This design was run with a modified .lib file in place of the original IHP SG13G2 PDK's. Gate delays, capacitances and power were changed (see the excerpt below), so these are not the results of the original IHP SG13G2. The PDK's .lef, .gds and wire RC files are unchanged.

==> src/rtl/skew_matrix_loader.sv <==
// skew_matrix_loader: zero-fills one operand's bank pair, then writes a row-major
// int8 batch stream into the skewed layout the systolic array reads.
module skew_matrix_loader #(
    parameter int ARRAY_SIZE      = 8,
    parameter int DATA_WIDTH      = 8,
    parameter int SRAM_DATA_WIDTH = 32,
    parameter int BATCH           = 3,
    parameter int ADDR_WIDTH      = 10,
    parameter int CLEAR_DEPTH     = ARRAY_SIZE * BATCH + 3
) (
    input  logic                       clk,
    input  logic                       srst,
    input  logic                       start,
    input  logic                       in_valid,
    input  logic [DATA_WIDTH-1:0]      in_data,
    output logic                       in_ready,
    output logic                       sram_wsb0,
    output logic                       sram_wsb1,
    output logic [ADDR_WIDTH-1:0]      sram_waddr,
    output logic [SRAM_DATA_WIDTH-1:0] sram_wdata,
    output logic [3:0]                 sram_bytemask,
    output logic                       busy,
    output logic                       done
);
    localparam int CW    = $clog2(CLEAR_DEPTH);
    localparam int BW    = BATCH > 1 ? $clog2(BATCH) : 1;
    localparam int XW    = $clog2(ARRAY_SIZE);
    localparam int LANES = SRAM_DATA_WIDTH / DATA_WIDTH;
    localparam logic [2:0] S_IDLE  = 3'd0;
    localparam logic [2:0] S_CLEAR = 3'd1;
    localparam logic [2:0] S_LOAD  = 3'd2;
    localparam logic [2:0] S_FLUSH = 3'd3;
    localparam logic [2:0] S_DONE  = 3'd4;

    logic [2:0]                 state_q, state_d;
    logic [CW-1:0]              clr_q, clr_d;
    logic [BW-1:0]              b_q, b_d;
    logic [XW-1:0]              r_q, r_d, c_q, c_d;
    logic                       wsb0_q, wsb0_d, wsb1_q, wsb1_d;
    logic [ADDR_WIDTH-1:0]      waddr_q, waddr_d;
    logic [SRAM_DATA_WIDTH-1:0] wdata_q, wdata_d;
    logic [3:0]                 mask_q, mask_d;
    logic                       c_last, r_last, b_last;

    assign c_last = c_q == XW'(ARRAY_SIZE - 1);
    assign r_last = r_q == XW'(ARRAY_SIZE - 1);
    assign b_last = b_q == BW'(BATCH - 1);

    always_comb begin
        state_d = state_q;
        clr_d   = clr_q;
        b_d     = b_q;
        r_d     = r_q;
        c_d     = c_q;
        wsb0_d  = 1'b1;
        wsb1_d  = 1'b1;
        waddr_d = '0;
        wdata_d = '0;
        mask_d  = 4'hf;
        case (state_q)
            S_IDLE: if (start) begin
                state_d = S_CLEAR;
                clr_d   = '0;
            end
            S_CLEAR: begin
                wsb0_d  = 1'b0;
                wsb1_d  = 1'b0;
                mask_d  = 4'h0;
                waddr_d = ADDR_WIDTH'(clr_q);
                clr_d   = clr_q + 1'b1;
                if (clr_q == CW'(CLEAR_DEPTH - 1)) begin
                    state_d = S_LOAD;
                    clr_d   = '0;
                    b_d     = '0;
                    r_d     = '0;
                    c_d     = '0;
                end
            end
            // Row r lands in bank r/4, lane r%4, shifted right by r%4 addresses.
            S_LOAD: if (in_valid) begin
                wsb0_d  = r_q[2];
                wsb1_d  = ~r_q[2];
                mask_d  = ~(4'b1000 >> r_q[1:0]);
                waddr_d = ADDR_WIDTH'(ARRAY_SIZE * b_q) + ADDR_WIDTH'(c_q) + ADDR_WIDTH'(r_q[1:0]);
                wdata_d = {LANES{in_data}};
                c_d     = c_q + 1'b1;
                if (c_last) begin
                    r_d = r_q + 1'b1;
                    if (r_last) begin
                        b_d = b_last ? '0 : b_q + 1'b1;
                        if (b_last) state_d = S_FLUSH;
                    end
                end
            end
            S_FLUSH: state_d = S_DONE;
            default: state_d = S_IDLE;
        endcase
    end

    always_ff @(posedge clk or posedge srst) begin
        if (srst) begin
            state_q <= S_IDLE;
            clr_q   <= '0;
            b_q     <= '0;
            r_q     <= '0;
            c_q     <= '0;
            wsb0_q  <= 1'b1;
            wsb1_q  <= 1'b1;
            waddr_q <= '0;
            wdata_q <= '0;
            mask_q  <= 4'hf;
        end else begin
            state_q <= state_d;
            clr_q   <= clr_d;
            b_q     <= b_d;
            r_q     <= r_d;
            c_q     <= c_d;
            wsb0_q  <= wsb0_d;
            wsb1_q  <= wsb1_d;
            waddr_q <= waddr_d;
            wdata_q <= wdata_d;
            mask_q  <= mask_d;
        end
    end

    assign sram_wsb0     = wsb0_q;
    assign sram_wsb1     = wsb1_q;
    assign sram_waddr    = waddr_q;
    assign sram_wdata    = wdata_q;
    assign sram_bytemask = mask_q;
    assign in_ready      = state_q == S_LOAD;
    assign busy          = state_q == S_CLEAR || state_q == S_LOAD || state_q == S_FLUSH;
    assign done          = state_q == S_DONE;
endmodule

==> config.mk <==
export PLATFORM = ihp-sg13g2
export DESIGN_NAME = skew_matrix_loader
export DESIGN_NICKNAME = d
export VERILOG_FILES = /design/src/rtl/skew_matrix_loader.sv
export SDC_FILE = /design/constraint.sdc
export NUM_CORES = 1
export LEC_CHECK = 0
export BUFFER_PORTS_ARGS = -buffer_cell sg13g2_buf_2
export CORE_MARGIN = 22
export CORE_UTILIZATION = 56
export DETAILED_ROUTE_END_ITERATION = 12
export LIB_FILES = /design/modified/sg13g2_stdcell_typ_1p20V_25C.lib
export PLACE_DENSITY = 0.95
export SLEW_MARGIN = 20
export SYNTH_ARGS = -nofsm -noshare
export SYNTH_HDL_FRONTEND = slang
export SYNTH_SLANG_ARGS = --single-unit
==> constraint.sdc <==
create_clock -name clk -period 1.8 [get_ports clk]
set_input_delay 0.27 -clock clk [delete_from_list [all_inputs] [get_ports clk]]
set_output_delay 0.27 -clock clk [all_outputs]
set_load 0.05 [all_outputs]
==> ihp-sg13g2_excerpts/config.mk <==
# Some lines of ihp-sg13g2/config.mk
# A value set with ?= is a default, which the design's own settings replace.
export DONT_USE_CELLS += \
sg13g2_lgcp_1 \
sg13g2_sighold \
sg13g2_slgcp_1 \
sg13g2_dfrbp_2
export CORE_MARGIN ?= 17.5
export PLACE_DENSITY ?= 0.65
export MIN_ROUTING_LAYER    ?= Metal2
export MAX_ROUTING_LAYER    ?= Metal5
==> ihp-sg13g2_excerpts/tech.lef <==
# Some lines of ihp-sg13g2/lef/sg13g2_tech.lef
LAYER Metal2
  TYPE ROUTING ;
  DIRECTION VERTICAL ;
  PITCH 0.48 ;
  WIDTH 0.20 ;
END Metal2
LAYER Metal3
  TYPE ROUTING ;
  DIRECTION HORIZONTAL ;
  PITCH 0.42 ;
  WIDTH 0.20 ;
END Metal3
LAYER Metal4
  TYPE ROUTING ;
  DIRECTION VERTICAL ;
  PITCH 0.48 ;
  WIDTH 0.20 ;
END Metal4
LAYER Metal5
  TYPE ROUTING ;
  DIRECTION HORIZONTAL ;
  PITCH 0.42 ;
  WIDTH 0.20 ;
END Metal5
# Some lines of ihp-sg13g2/lef/sg13g2_stdcell.lef
SITE CoreSite
  CLASS CORE ;
  SIZE 0.48 BY 3.78 ;
END CoreSite
==> ihp-sg13g2_excerpts/setRC.tcl <==
# Some lines of ihp-sg13g2/setRC.tcl
# kohm/um and pF/um, for estimates until the routed wires are extracted.
set_layer_rc -layer Metal2 -resistance 2.53519E-03 -capacitance 1.69121E-04
set_layer_rc -layer Metal3 -resistance 1.54329E-03 -capacitance 1.82832E-04
set_layer_rc -layer Metal4 -resistance 6.31424E-04 -capacitance 1.66454E-04
set_layer_rc -layer Metal5 -resistance 6.84051E-04 -capacitance 8.57431E-05
set_wire_rc -signal -resistance 2.07259E-03 -capacitance 1.73072E-04
set_wire_rc -clock -resistance 2.48603E-03 -capacitance 1.44812E-04
==> ihp-sg13g2_excerpts/modified/cells.lib <==
/* modified .lib: these are not the original PDK's values */
/* Excerpt of the modified library that the flow read. It holds, for a selection of cell families,
   the type with the most instances after synthesis of run 1. It also covers part of the worst setup
   path after synthesis of run 1. Delay tables are given for some arcs of that path, cut to the rows
   and columns near its slews and loads. Further tables are examples, with their first few index
   points only. Everything else is left out. */
/* /design/modified/sg13g2_stdcell_typ_1p20V_25C.lib (modified) */
library (sg13g2_stdcell_typ_1p20V_25C) {
  delay_model : table_lookup;
  capacitive_load_unit (1,pf);
  leakage_power_unit : "1pW";
  time_unit : "1ns";
  voltage_unit : "1V";
  nom_voltage : 1.2;
  power_lut_template (POWER_7x7ds1) {
    variable_1 : input_transition_time;
    variable_2 : total_output_net_capacitance;
  }
  lu_table_template (TIMING_DELAY_7x7ds1) {
    variable_1 : input_net_transition;
    variable_2 : total_output_net_capacitance;
  }
  power_lut_template (passive_POWER_7x1ds1) {
    variable_1 : input_transition_time;
  }
  cell (sg13g2_a22oi_1) {
    area : 10.8486;
    cell_leakage_power : 111.092;
    pin (Y) {
      direction : "output";
      function : "!((A1*A2)+(B1*B2))";
      timing () {
        related_pin : "A1";
        timing_sense : negative_unate;
        timing_type : combinational;
        cell_rise (TIMING_DELAY_7x7ds1) {
          index_1 ("0.0186, 0.0966");
          index_2 ("0.001, 0.0234");
          values ( \
            "0.039475, 0.135452", \
            "0.0598804, 0.159765" \
          );
        }
      }
    }
    pin (A1) {
      direction : "input";
      capacitance : 0.00238978;
    }
    pin (A2) {
      direction : "input";
      capacitance : 0.00238368;
    }
    pin (B1) {
      direction : "input";
      capacitance : 0.00233916;
    }
    pin (B2) {
      direction : "input";
      capacitance : 0.00232185;
    }
  }
  cell (sg13g2_and2_1) {
    area : 9.072;
    cell_leakage_power : 108.712;
    pin (X) {
      direction : "output";
      function : "(A*B)";
      timing () {
        related_pin : "A";
        timing_sense : positive_unate;
        timing_type : combinational;
        cell_rise (TIMING_DELAY_7x7ds1) {
          index_1 ("0.0186, 0.0966");
          index_2 ("0.001, 0.0234");
          values ( \
            "0.0570158, 0.116171", \
            "0.084699, 0.144691" \
          );
        }
      }
    }
    pin (A) {
      direction : "input";
      capacitance : 0.0022883;
    }
    pin (B) {
      direction : "input";
      capacitance : 0.00228251;
    }
  }
  cell (sg13g2_buf_1) {
    area : 7.2576;
    cell_leakage_power : 46.3331;
    pin (X) {
      direction : "output";
      function : "A";
      internal_power () {
        related_pin : "A";
        rise_power (POWER_7x7ds1) {
          index_1 ("0.0186, 0.0966, 0.174");
          index_2 ("0.001, 0.0234");
          values ( \
            "0.00565728, 0.00606318", \
            "0.00538862, 0.00572132", \
            "0.00542623, 0.00567029" \
          );
        }
      }
    }
    pin (A) {
      direction : "input";
      capacitance : 0.00217285;
    }
  }
  cell (sg13g2_buf_4) {
    area : 14.5152;
    pin (X) {
      direction : "output";
      function : "A";
      timing () {
        related_pin : "A";
        timing_sense : positive_unate;
        timing_type : combinational;
        cell_fall (TIMING_DELAY_7x7ds1) {
          index_1 ("0.0186, 0.0966, 0.174");
          index_2 ("0.001, 0.0936");
          values ( \
            "0.0393401, 0.079787", \
            "0.0629024, 0.103985", \
            "0.0784507, 0.120847" \
          );
        }
      }
    }
    pin (A) {
      direction : "input";
      capacitance : 0.00355406;
    }
  }
  cell (sg13g2_dfrbpq_1) {
    area : 48.9888;
    cell_leakage_power : 331.835;
    pin (Q) {
      direction : "output";
      function : "IQ";
      timing () {
        related_pin : "CLK";
        timing_sense : non_unate;
        timing_type : rising_edge;
        cell_fall (TIMING_DELAY_7x7ds1) {
          index_1 ("0.0186, 0.0966, 0.174");
          index_2 ("0.001, 0.0234");
          values ( \
            "0.109542, 0.148474", \
            "0.136245, 0.175266", \
            "0.154196, 0.193196" \
          );
        }
      }
    }
    pin (CLK) {
      direction : "input";
      capacitance : 0.00265889;
      internal_power () {
        rise_power (passive_POWER_7x1ds1) {
          index_1 ("0.0186, 0.0966, 0.174");
          values ( \
            "0.0115991, 0.0111935, 0.0112212" \
          );
        }
      }
    }
    pin (D) {
      direction : "input";
      capacitance : 0.00136284;
    }
    pin (RESET_B) {
      direction : "input";
      capacitance : 0.00488319;
    }
    ff (IQ,IQN) {
      clear : "RESET_B'";
      clocked_on : "CLK";
      next_state : "D";
    }
  }
  cell (sg13g2_inv_1) {
    area : 5.4432;
    cell_leakage_power : 44.7323;
    pin (Y) {
      direction : "output";
      function : "!(A)";
      timing () {
        related_pin : "A";
        timing_sense : negative_unate;
        timing_type : combinational;
        cell_rise (TIMING_DELAY_7x7ds1) {
          index_1 ("0.0186, 0.0966");
          index_2 ("0.001, 0.0234, 0.039");
          values ( \
            "0.013984, 0.0577299, 0.0871332", \
            "0.0270867, 0.0866177, 0.117193" \
          );
        }
      }
    }
    pin (A) {
      direction : "input";
      capacitance : 0.00275275;
    }
  }
  cell (sg13g2_mux2_1) {
    area : 18.144;
    cell_leakage_power : 118.243;
    pin (X) {
      direction : "output";
      function : "(!S*A0)+(S*A1)";
      timing () {
        related_pin : "A0";
        timing_sense : positive_unate;
        timing_type : combinational;
        cell_rise (TIMING_DELAY_7x7ds1) {
          index_1 ("0.0186, 0.0966, 0.174");
          index_2 ("0.001, 0.0234");
          values ( \
            "0.0762072, 0.144328", \
            "0.110464, 0.178905", \
            "0.133775, 0.203078" \
          );
        }
      }
    }
    pin (A0) {
      direction : "input";
      capacitance : 0.00197419;
    }
    pin (A1) {
      direction : "input";
      capacitance : 0.00204807;
    }
    pin (S) {
      direction : "input";
      capacitance : 0.00358572;
    }
  }
  cell (sg13g2_nand2_1) {
    area : 7.2576;
    cell_leakage_power : 51.1847;
    pin (Y) {
      direction : "output";
      function : "!(A*B)";
      timing () {
        related_pin : "A";
        timing_sense : negative_unate;
        timing_type : combinational;
        cell_rise (TIMING_DELAY_7x7ds1) {
          index_1 ("0.0186, 0.0966, 0.174");
          index_2 ("0.001, 0.0234");
          values ( \
            "0.0229452, 0.0877289", \
            "0.0441427, 0.130808", \
            "0.0547211, 0.164941" \
          );
        }
      }
    }
    pin (A) {
      direction : "input";
      capacitance : 0.00213559;
    }
    pin (B) {
      direction : "input";
      capacitance : 0.00220381;
    }
  }
  cell (sg13g2_nor2_1) {
    area : 7.2576;
    cell_leakage_power : 45.6079;
    pin (Y) {
      direction : "output";
      function : "!(A+B)";
      timing () {
        related_pin : "A";
        timing_sense : negative_unate;
        timing_type : combinational;
        cell_rise (TIMING_DELAY_7x7ds1) {
          index_1 ("0.0186, 0.0966, 0.174");
          index_2 ("0.0234, 0.039, 0.0648");
          values ( \
            "0.160813, 0.244307, 0.382117", \
            "0.189757, 0.273533, 0.411901", \
            "0.215012, 0.299856, 0.438315" \
          );
        }
      }
    }
    pin (A) {
      direction : "input";
      capacitance : 0.00249336;
    }
    pin (B) {
      direction : "input";
      capacitance : 0.00239363;
    }
  }
  cell (sg13g2_o21ai_1) {
    area : 9.072;
    cell_leakage_power : 50.656;
    pin (Y) {
      direction : "output";
      function : "!((A1+A2)*B1)";
      timing () {
        related_pin : "A1";
        timing_sense : negative_unate;
        timing_type : combinational;
        cell_rise (TIMING_DELAY_7x7ds1) {
          index_1 ("0.0186, 0.0966, 0.174");
          index_2 ("0.001, 0.0234, 0.039");
          values ( \
            "0.0380997, 0.127467, 0.188661", \
            "0.0543485, 0.145938, 0.207293", \
            "0.0649139, 0.161746, 0.223325" \
          );
        }
      }
      internal_power () {
        related_pin : "B1";
        rise_power (POWER_7x7ds1) {
          index_1 ("0.0186, 0.0966, 0.174");
          index_2 ("0.001, 0.0234, 0.039");
          values ( \
            "0.00260647, 0.00339688, 0.00338515", \
            "0.00237043, 0.00303362, 0.0030936", \
            "0.00259863, 0.00281099, 0.00302085" \
          );
        }
      }
    }
    pin (A1) {
      direction : "input";
      capacitance : 0.00262981;
    }
    pin (A2) {
      direction : "input";
      capacitance : 0.00260567;
    }
    pin (B1) {
      direction : "input";
      capacitance : 0.00250351;
    }
  }
  cell (sg13g2_or2_1) {
    area : 9.072;
    cell_leakage_power : 87.3202;
    pin (X) {
      direction : "output";
      function : "(A+B)";
      timing () {
        related_pin : "A";
        timing_sense : positive_unate;
        timing_type : combinational;
        cell_rise (TIMING_DELAY_7x7ds1) {
          index_1 ("0.0186, 0.0966");
          index_2 ("0.001, 0.0234");
          values ( \
            "0.0315654, 0.068511", \
            "0.052377, 0.0896157" \
          );
        }
      }
    }
    pin (A) {
      direction : "input";
      capacitance : 0.00239469;
    }
    pin (B) {
      direction : "input";
      capacitance : 0.00222821;
    }
  }
  cell (sg13g2_tielo) {
    area : 7.2576;
    cell_leakage_power : 29.5025;
    pin (L_LO) {
      direction : "output";
      function : "0";
    }
  }
  cell (sg13g2_xnor2_1) {
    area : 14.5152;
    cell_leakage_power : 146.075;
    pin (Y) {
      direction : "output";
      function : "!(A^B)";
      timing () {
        related_pin : "A";
        timing_sense : non_unate;
        timing_type : combinational;
        cell_rise (TIMING_DELAY_7x7ds1) {
          index_1 ("0.0186, 0.0966");
          index_2 ("0.001, 0.0234");
          values ( \
            "0.0310058, 0.106257", \
            "0.0467045, 0.124592" \
          );
        }
      }
    }
    pin (A) {
      direction : "input";
      capacitance : 0.00528448;
    }
    pin (B) {
      direction : "input";
      capacitance : 0.00478301;
    }
  }
}
Results with the modified .lib:
# [The excerpt's cells in the synthesized netlist of run 1]
[synth_cell_usage] lib_cell="dfrbpq_1" n=36 total_area_um2=1763.6
[synth_cell_usage] lib_cell="buf_1" n=28 total_area_um2=203.2
[synth_cell_usage] lib_cell="inv_1" n=21 total_area_um2=114.3
[synth_cell_usage] lib_cell="o21ai_1" n=16 total_area_um2=145.2
[synth_cell_usage] lib_cell="nand2_1" n=16 total_area_um2=116.1
[synth_cell_usage] lib_cell="a22oi_1" n=11 total_area_um2=119.3
[synth_cell_usage] lib_cell="and2_1" n=9 total_area_um2=81.6
[synth_cell_usage] lib_cell="nor2_1" n=7 total_area_um2=50.8
[synth_cell_usage] lib_cell="xnor2_1" n=4 total_area_um2=58.1
[synth_cell_usage] lib_cell="or2_1" n=4 total_area_um2=36.3
[synth_cell_usage] lib_cell="buf_4" n=3 total_area_um2=43.5
[synth_cell_usage] lib_cell="mux2_1" n=1 total_area_um2=18.1
[synth_cell_usage] lib_cell="tielo" n=1 total_area_um2=7.3
[synth_cell_usage] lib_cell="types not in the excerpt (17)" n=49 total_area_um2=542.5
[synth_cell_usage] lib_cell="all cells" n=206 total_area_um2=3300.0

# [Cell delays on the worst setup path before layout of run 1]
# No wires, ideal clock.
[synth_path_start] path_kind="reg-to-output" launch_clk_at_ns=0.0000
[synth_arcs] lib_cell="dfrbpq_1" arc="CLK->Q" edges="rise->fall" in_slew_ns=0.0000 fanout=6 output_load_pF=0.0157 cell_delay_ns=0.1288
[synth_arcs] lib_cell="buf_4" arc="A->X" edges="fall->fall" in_slew_ns=0.0403 fanout=10 output_load_pF=0.0290 cell_delay_ns=0.0582
[synth_arcs] lib_cell="nor2_1" arc="A->Y" edges="fall->rise" in_slew_ns=0.0236 fanout=1 output_load_pF=0.0500 cell_delay_ns=0.3049
[synth_path_end] t_arrival_ns=0.4919 required_ns=1.5300 slack_ns=1.0381

Results with the modified .lib:
==> metrics.txt, run 1 <==
global-route wire length before repair 9.65 mm; power per cell area 624 nW/um^2; total power 2.37 mW; post_cts resized 0; 1st-iter DRT viols 69; clock tree from TritonCTS done; CP required 1850 ps; Max-slew headroom 89.9%; # DRC 0; gr usage total 6.08%; post-synthesis cell type count 30; critical path peak fanout 8; Pins Over Slew Limit 0; Reg2Reg Launch Point state_q[0]; register area share after synthesis 53.4%; clk sinks 36; vias in the first global route 1531; Diodes inserted 0; Placement Setup Slack 711 ps; Cell Area, Synth 3300 sq um; final hold viol count 0; hold buffers post-CTS 0; fin crit share 54.3%; clk buf depth 2; Clock Skews 2.54 ps; pin count of the biggest net entering global routing 9; GRT overflow 0; H-tree depth 3; footprint of the multi-input gates 1130 sq um; HP Start b_q[1]; CTS Root Cell buf_4; sum of buffers and inverters on the critical path 1; largest cells by area after synthesis dfrbpq_1 (53%), buf_1 (6.2%), o21ai_1 (4.4%), a22oi_1 (3.6%), nand2_1 (3.5%); via-per-instance ratio 5.80; f_max 1.02 GHz; postcts setup bufs 0; Avg WL per Cell 24.1 um; gpl congestion 0.579; Antenna Nets Post-Route 0; Register-to-Register Path Depth 4; max-fanout violation count 0; FF/Latch Area 1760 sq um; Setup Crit Path Kind reg -> reg; Total Nets Final 268; initial antenna violation count 0; RSZ-0062 raised after global routing no; Primary FF master, synth dfrbpq_1; Syn Area/Cell 16.0 sq um; hold path depth 1; die extent in x 121 um; max incr delay on CP 270 ps; die height 121 um; Synth Register Bits 36; Skew-Pair Late Insertion Delay 130 ps; run status completed; Synth area leader dfrbpq_1; worst r2r dst sram_waddr[5]; Peak VDD IR 9.51 mV; Synth Instances 206; max_cap viols 0; port bufs 58; Reg2Reg Setup Slack 820 ps; list of most frequent post-synthesis cells dfrbpq_1 (36), buf_1 (28), inv_1 (21), nand2_1 (16), o21ai_1 (16); Setup TNS Final 0 ps; Worst setup SP type register; Placed Area 3650 sq um; Min Hold Slack 213 ps; Die Area 14600 sq um; hold endpoint sram_waddr[5]; CP Cell Sequence nand3b_1 > nor2_1 > buf_1 > and3_1; Synth Warn # 1; count leader, synth dfrbpq_1; worst hold path type reg -> reg; final setup fails 0; Worst-Margin Slew 254 ps; Core Rows 20; Initial Utilization 57.2%; PnR worst setup slack 822 ps; Final HPWL DP 4.86 mm; area growth from synthesis to layout 15.1%; CTS Buf Count 9; Crit path max-delay family simple AND/OR/NAND/NOR gates; fillers 283; Setup crit end kind register; cell leakage power 77.9 nW; share of cells above drive strength 1 27.5%; via count 1497; CP arrival 1020 ps; drt first pass iters 4; design area 3800 sq um; Clock transition at path regs 30 ps; I/O Pins 63; Crit-path slowest cell nand3b_1; core outline area 5770 sq um; Tmin final 978 ps; DRT Wirelength 6.23 mm; well tap count 0; Synth top area share 53.4%
[layout make-up]
type / instances / share of cell area [%]
multi-input cells: 114 / 29.7
repair buffers: 70 / 16.1
flip-flops and latches: 36 / 46.4
tie cells: 4 / 0.764
clock buffers: 9 / 3.44
inverters: 21 / 3.01
clock inverters: 4 / 0.573
[cells by family after synthesis]
kind of cell              Yosys count  synth area share (%)
AOI/OAI and AO/OA                  29                  8.56
xor gates and xnor gates            6                  2.64
buffers and inverters              55                  12.2
DFF                                36                  53.4
muxes                               1                 0.550
other                               1                 0.220
and+or+nand+nor                    78                  22.4
[through the flow]
step	utilization, %	std cells
after floorplan	-	209
after global placement	63.2	245
after detailed placement	63.2	245
after CTS	65.8	258
after global routing	65.8	258
final	65.8	258
[per-layer routing]
layer / vias to the layer above / wire, um / GRT usage, %
Metal2: 690 / 3090 / 15.1
Metal1: 789 / - / -
Metal4: 0 / 59 / 0
Metal5: - / 0 / 0
Metal3: 18 / 3080 / 9.83
[flip-flops by register name, summed over array words and instances (netlist names)]
name / flops
sram_wdata: 8
sram_waddr: 6
clr_q: 5
sram_bytemask: 4
c_q: 3
r_q: 3
state_q: 3
b_q: 2
sram_wsb0: 1
sram_wsb1: 1
[report_power, final]
| group | switching (mW) | internal (mW) | total [mW] |
|---|---|---|---|
| sequential | 0.0724 | 1.38 | 1.45 |
| clock | 0.177 | 0.188 | 0.365 |
| combinational | 0.366 | 0.187 | 0.552 |
| total | 0.615 | 1.75 | 2.37 |
[placed cells by master, fill, tap and decap left out, types with 3 or more instances in the layout]
master,n
buf_2,58
dfrbpq_1,36
inv_1,25
nand2_1,16
o21ai_1,16
buf_1,12
nand3_1,11
a22oi_1,11
and2_1,9
buf_4,9
nor2_1,7
nand4_1,5
nor4_1,4
xnor2_1,4
or2_1,4
nand2b_1,4
tielo,4
nand3b_1,3
or4_1,3
nor3_1,3
[worst max-delay path by stage]
stage                           from            end  slack, ps  cells after the start
after global routing      state_q[0]  sram_waddr[5]        720                      4
after floorplan                 srst         b_q[0]       1000                      1
final                     state_q[0]  sram_waddr[5]        820                      4
after global placement      in_valid  sram_waddr[5]        750                      5
after CTS                 state_q[0]  sram_waddr[5]        840                      4
after detailed placement    in_valid  sram_waddr[5]        710                      5
No activity file was read; power rests on OpenSTA's default activity.
==> run 2: changes to the inputs <==
Settings changed: CORE_ASPECT_RATIO set to 0.6, CORE_UTILIZATION 56 to 47, PLACE_DENSITY 0.95 to 0.89.
Clock period 1.8 ns to 0.82 ns, I/O delays scaled along.
Results with the modified .lib:
==> metrics.txt, run 2 (synthesis gave the netlist of run 1 again) <==
Final HPWL DP 5.23 mm (+7.6%); CP required 870 ps (-980 ps); Tmin final 728 ps (-250 ps); Core Util, Final 59.4% (-6.4 points); gpl congestion 0.618 (+6.6%); Setup TNS Final 0 ps (unchanged); Min Hold Slack 96.1 ps (-117 ps); Total Nets Final 278 (+3.7%); Cells after DPL 253 (+3.3%); via count 1551 (+3.6%); clock tree from TritonCTS done; Core Rows 16 (-20%); Pins Over Slew Limit 0 (unchanged); Setup Crit Path Kind reg -> reg; wire length on Metal2 2.70 mm (-13%); max incr delay on CP 160 ps (-110 ps); clk buf depth 2 (unchanged); Die Area 16600 sq um (+14%); Antenna Nets Post-Route 0 (unchanged); hold buffers post-CTS 0 (unchanged); Skew-Pair Late Insertion Delay 130 ps (about the same); H-tree depth 3 (unchanged); max_cap viols 0 (unchanged); Max-slew headroom 91.7% (+1.9 points); number of flip-flops in the largest register 8 (unchanged); Avg WL per Cell 24.4 um (+0.92%); drt first pass iters 4 (unchanged); Clock Skews 2.59 ps (+0.0499 ps); global-route wire length before repair 10.3 mm (+6.3%); Diodes inserted 0 (unchanged); power per cell area 1350 nW/um^2 (+120%); sum of buffers and inverters on the critical path 2 (+1); Crit-path slowest cell dfrbpq_1; Worst-Margin Slew 207 ps (-46.4 ps); final setup fails 0 (unchanged); final hold viol count 0 (unchanged); port bufs 58 (unchanged); Worst setup SP type register; critical path peak fanout 7 (-1); 1st-iter DRT viols 75 (+8.7%); RSZ-0062 raised after global routing no; die extent in x 152 um (+26%); worst hold path type in -> reg; most frequent cells in the layout buf_2 (59), dfrbpq_1 (36), inv_1 (25), buf_1 (20); # DRC 0 (unchanged); cell leakage power 97.8 nW (+26%); gr usage total 5.56% (-0.51 points); pin count of the biggest net entering global routing 9 (unchanged); Clock transition at path regs 20 ps (about the same); well tap count 0 (unchanged); share of cells above drive strength 1 27.2% (-0.28 points); DRT Wirelength 6.53 mm (+4.8%); CTS Root Cell buf_4; Metal4 routed WL 97 um (+64%); Peak VDD IR 10.8 mV (+14%); Crit path max-delay family simple AND/OR/NAND/NOR gates; initial antenna violation count 0 (unchanged); non-filler instance count after layout 268 (+3.9%); CP Cell Sequence nand3b_1 > buf_2 > buf_4 > nor4_2 > nand3_1 > o21ai_1; area growth from synthesis to layout 17.6%; fin crit share 88.8% (+34 points); f_max 1.37 GHz (+34%); CP arrival 780 ps (-240 ps); core outline area 6530 sq um (+13%); vias in the first global route 1585 (+3.5%); Setup crit end kind register; max-fanout violation count 0 (unchanged); Initial Utilization 50.5% (-6.7 points); via-per-instance ratio 5.79 (-0.26%); I/O Pins 63 (unchanged); CTS Buf Count 9 (unchanged); Metal3 WL post-DR 3.73 mm (+21%); clk sinks 36 (unchanged); GRT overflow 0 (unchanged); die height 109 um (-9.8%); most common cell after layout, fill and taps aside buf_2; run status completed
[run 2: timing repair]
| item | 4_1_cts | 5_1_grt |
|---|---|---|
| gates resized for setup | 0 | 0 |
| setup buffers | 0 | 2 |
| endpoints found under the setup margin | 0 | 10 |
[run 2: worst register-to-register path, delay by kind of cell, from the launching register on]
family	cells	stage delay, ps
AO/OA/AOI/OAI	1	20
buffers and inverters	2	110
flip-flops	1	160
AND/OR/NAND/NOR	3	350
[run 2: path summary, 6_finish.rpt]
| path | from | end | slack (ps) | depth (start not counted) |
|---|---|---|---|---|
| worst max-delay path | state_q[1] | b_q[0] | 90 | 6 |
| worst min-delay path | in_data[5] | sram_wdata[29] | 100 | 2 |
| worst max register to register | state_q[1] | b_q[0] | 90 | 6 |
| worst min register to register | b_q[1] | sram_waddr[5] | 220 | 1 |
| max in group asynchronous | srst | c_q[0] | 420 | 4 |
| min in group asynchronous | srst | sram_wdata[23] | 190 | 2 |
[run 2: final cells by class]
cell class	instances	area, sq um
Fill cell	362	2650
Sequential cell	36	1760
Multi-Input combinational cell	114	1130
Timing Repair Buffer	80	695
Clock buffer	9	131
Inverter	21	114
Tie cell	4	29.0
Clock inverter	4	21.8
[run 2: report_power, final]
part | switching (mW) | internal, mW
Combinational | 0.822 | 0.419
Sequential | 0.149 | 3.03
Clock | 0.396 | 0.413
Total | 1.37 | 3.86
[run 2: stage by stage]
| stage | area, sq um | worst slack, ps | total power, mW |
|---|---|---|---|
| 2_1_floorplan | 3320 | 138 | 4.04 |
| 3_3_place_gp | 3710 | 80.5 | 4.41 |
| 3_5_place_dp | 3710 | 19.4 | 4.44 |
| 4_1_cts | 3860 | 11.3 | 5.27 |
| 5_1_grt | 3880 | 29.1 | 5.48 |
| 6_report | 3880 | 92.2 | 5.23 |
[run 2: metal layers]
metal	vias up	GRT usage, %	part of all wire (%)
Metal5	-	0	0
Metal4	0	0.247	1.5
Metal3	29	10.8	57
Metal2	719	11.3	41
Metal1	803	-	-
==> run 3: changes to the inputs <==
Settings changed: CTS_BUF_LIST set to sg13g2_buf_16.
Results with the modified .lib:
==> metrics.txt, run 3 (synthesis gave the netlist of run 1 again) <==
f_max 1.38 GHz (+0.59%); Reg2Reg Setup Slack 100 ps (about the same); CTS Buf Count 9 (unchanged); Pins Over Slew Limit 0 (unchanged); Avg WL per Cell 25.0 um (+2.7%); gr usage total 5.71% (+0.15 points); via-per-instance ratio 5.89 (+1.8%); number of flip-flops in the largest register 8 (unchanged); Setup Crit Path Kind reg -> reg; Final HPWL DP 5.23 mm (unchanged); clk sinks 36 (unchanged); PnR worst setup slack 96.4 ps (+4.26 ps); CP required 830 ps (-40 ps); via count 1579 (+1.8%); Max-slew headroom 92.1% (+0.35 points); core outline area 6530 sq um (unchanged); postcts setup bufs 0 (unchanged); Total Nets Final 278 (unchanged); max_cap viols 0 (unchanged); wire length on Metal2 2.80 mm (+3.7%); final hold viol count 0 (unchanged); Core Rows 16 (unchanged); share of cells above drive strength 1 27.2% (unchanged); worst hold path type in -> reg; # DRC 0 (unchanged); critical path peak fanout 7 (unchanged); die height 109 um (unchanged); well tap count 0 (unchanged); power per cell area 1590 nW/um^2 (+18%); Clock transition at path regs 10 ps (about the same); Metal3 WL post-DR 3.77 mm (+0.86%); 1st-iter DRT viols 62 (-17%); Metal3 Use GR 10.8% (+0.041 points); die extent in x 152 um (unchanged); clk buf depth 2 (unchanged); CTS Root Cell buf_16; pin count of the biggest net entering global routing 9 (unchanged); clock tree from TritonCTS done; max-fanout violation count 0 (unchanged); Cells after DPL 253 (unchanged); Placement Setup Slack 19.4 ps (unchanged); area growth from synthesis to layout 26.0%; Setup TNS Final 0 ps (unchanged); Worst setup SP type register; Tmin final 724 ps (-4.26 ps); Skew-Pair Late Insertion Delay 100 ps (-30 ps); Die Area 16600 sq um (unchanged); CP arrival 730 ps (-50 ps); Diodes inserted 0 (unchanged); most common cell after layout, fill and taps aside buf_2; cell leakage power 93.1 nW (-4.8%); vias in the first global route 1584 (-0.063%); run status completed; I/O Pins 63 (unchanged); port bufs 58 (unchanged); RSZ-0062 raised after global routing no; grt Metal4 use 0% (-0.25 points); Metal4 routed WL 145 um (+49%); gpl congestion 0.618 (unchanged); DRT Wirelength 6.71 mm (+2.7%); Worst-Margin Slew 199 ps (-8.72 ps); Initial Utilization 50.5% (unchanged); hold buffers post-CTS 0 (unchanged); most frequent cells in the layout buf_2 (59), dfrbpq_1 (36), inv_1 (25), buf_1 (20); H-tree depth 3 (unchanged); GRT overflow 0 (unchanged); fin crit share 88.2% (-0.52 points); Top Usage Layer GRT Metal2; post_cts resized 0 (unchanged); Setup crit end kind register; Antenna Nets Post-Route 0 (unchanged); global-route wire length before repair 10.4 mm (+1.3%); Peak VDD IR 13.1 mV (+21%); final setup fails 0 (unchanged); drt first pass iters 4 (unchanged); Metal2 GRT Util 12.1% (+0.88 points); non-filler instance count after layout 268 (unchanged); initial antenna violation count 0 (unchanged); Clock Skews 1.40 ps (-1.19 ps)
-- run 3: changes by cell type in the layout (fill, tap and decap cells not counted) --
cell    delta
buf_16     +9
buf_4      -9
-- run 3: metal layers --
layer / vias to the layer above / part of all wire [%]
Metal2: 733 / 42
Metal5: - / 0
Metal3: 37 / 56
Metal4: 0 / 2.2
Metal1: 809 / -
-- run 3: area by class of cell --
class	instances	area, sq um
Fill cell	342	2370
Sequential cell	36	1760
Clock buffer	9	408
Tie cell	4	29.0
Multi-Input combinational cell	114	1130
Inverter	21	114
Timing Repair Buffer	80	695
Clock inverter	4	21.8
-- run 3: path summary, 6_finish.rpt --
kind	startpoint	endpoint	cells after the start
worst max-delay path	state_q[1]	b_q[0]	6
max in group asynchronous	srst	c_q[0]	4
min in group asynchronous	srst	sram_wdata[23]	2
worst min register to register	b_q[1]	sram_waddr[5]	1
worst max register to register	state_q[1]	b_q[0]	6
worst min-delay path	in_data[5]	sram_wdata[29]	2
-- run 3: through the flow --
step	util (%)	hold WS, ps	cell area, sq um	total power [mW]
4_1_cts	63.3	124	4140	6.64
3_3_place_gp	56.7	211	3710	4.41
3_5_place_dp	56.7	213	3710	4.44
2_1_floorplan	-	191	3320	4.04
6_report	63.7	133	4160	6.61
5_1_grt	63.7	126	4160	6.85
-- run 3: power breakdown --
part	switching, mW	internal, mW	total [mW]
sequential	0.151	3.04	3.19
clock	0.584	1.59	2.18
combinational	0.822	0.419	1.24
total	1.56	5.05	6.61
-- run 3: critical path, stage by stage (launching register included) --
cell and delay [ps]:
dfrbpq_1 160, nand3b_1 100, buf_2 60, buf_4 50, nor4_2 140, nand3_1 110
o21ai_1 20
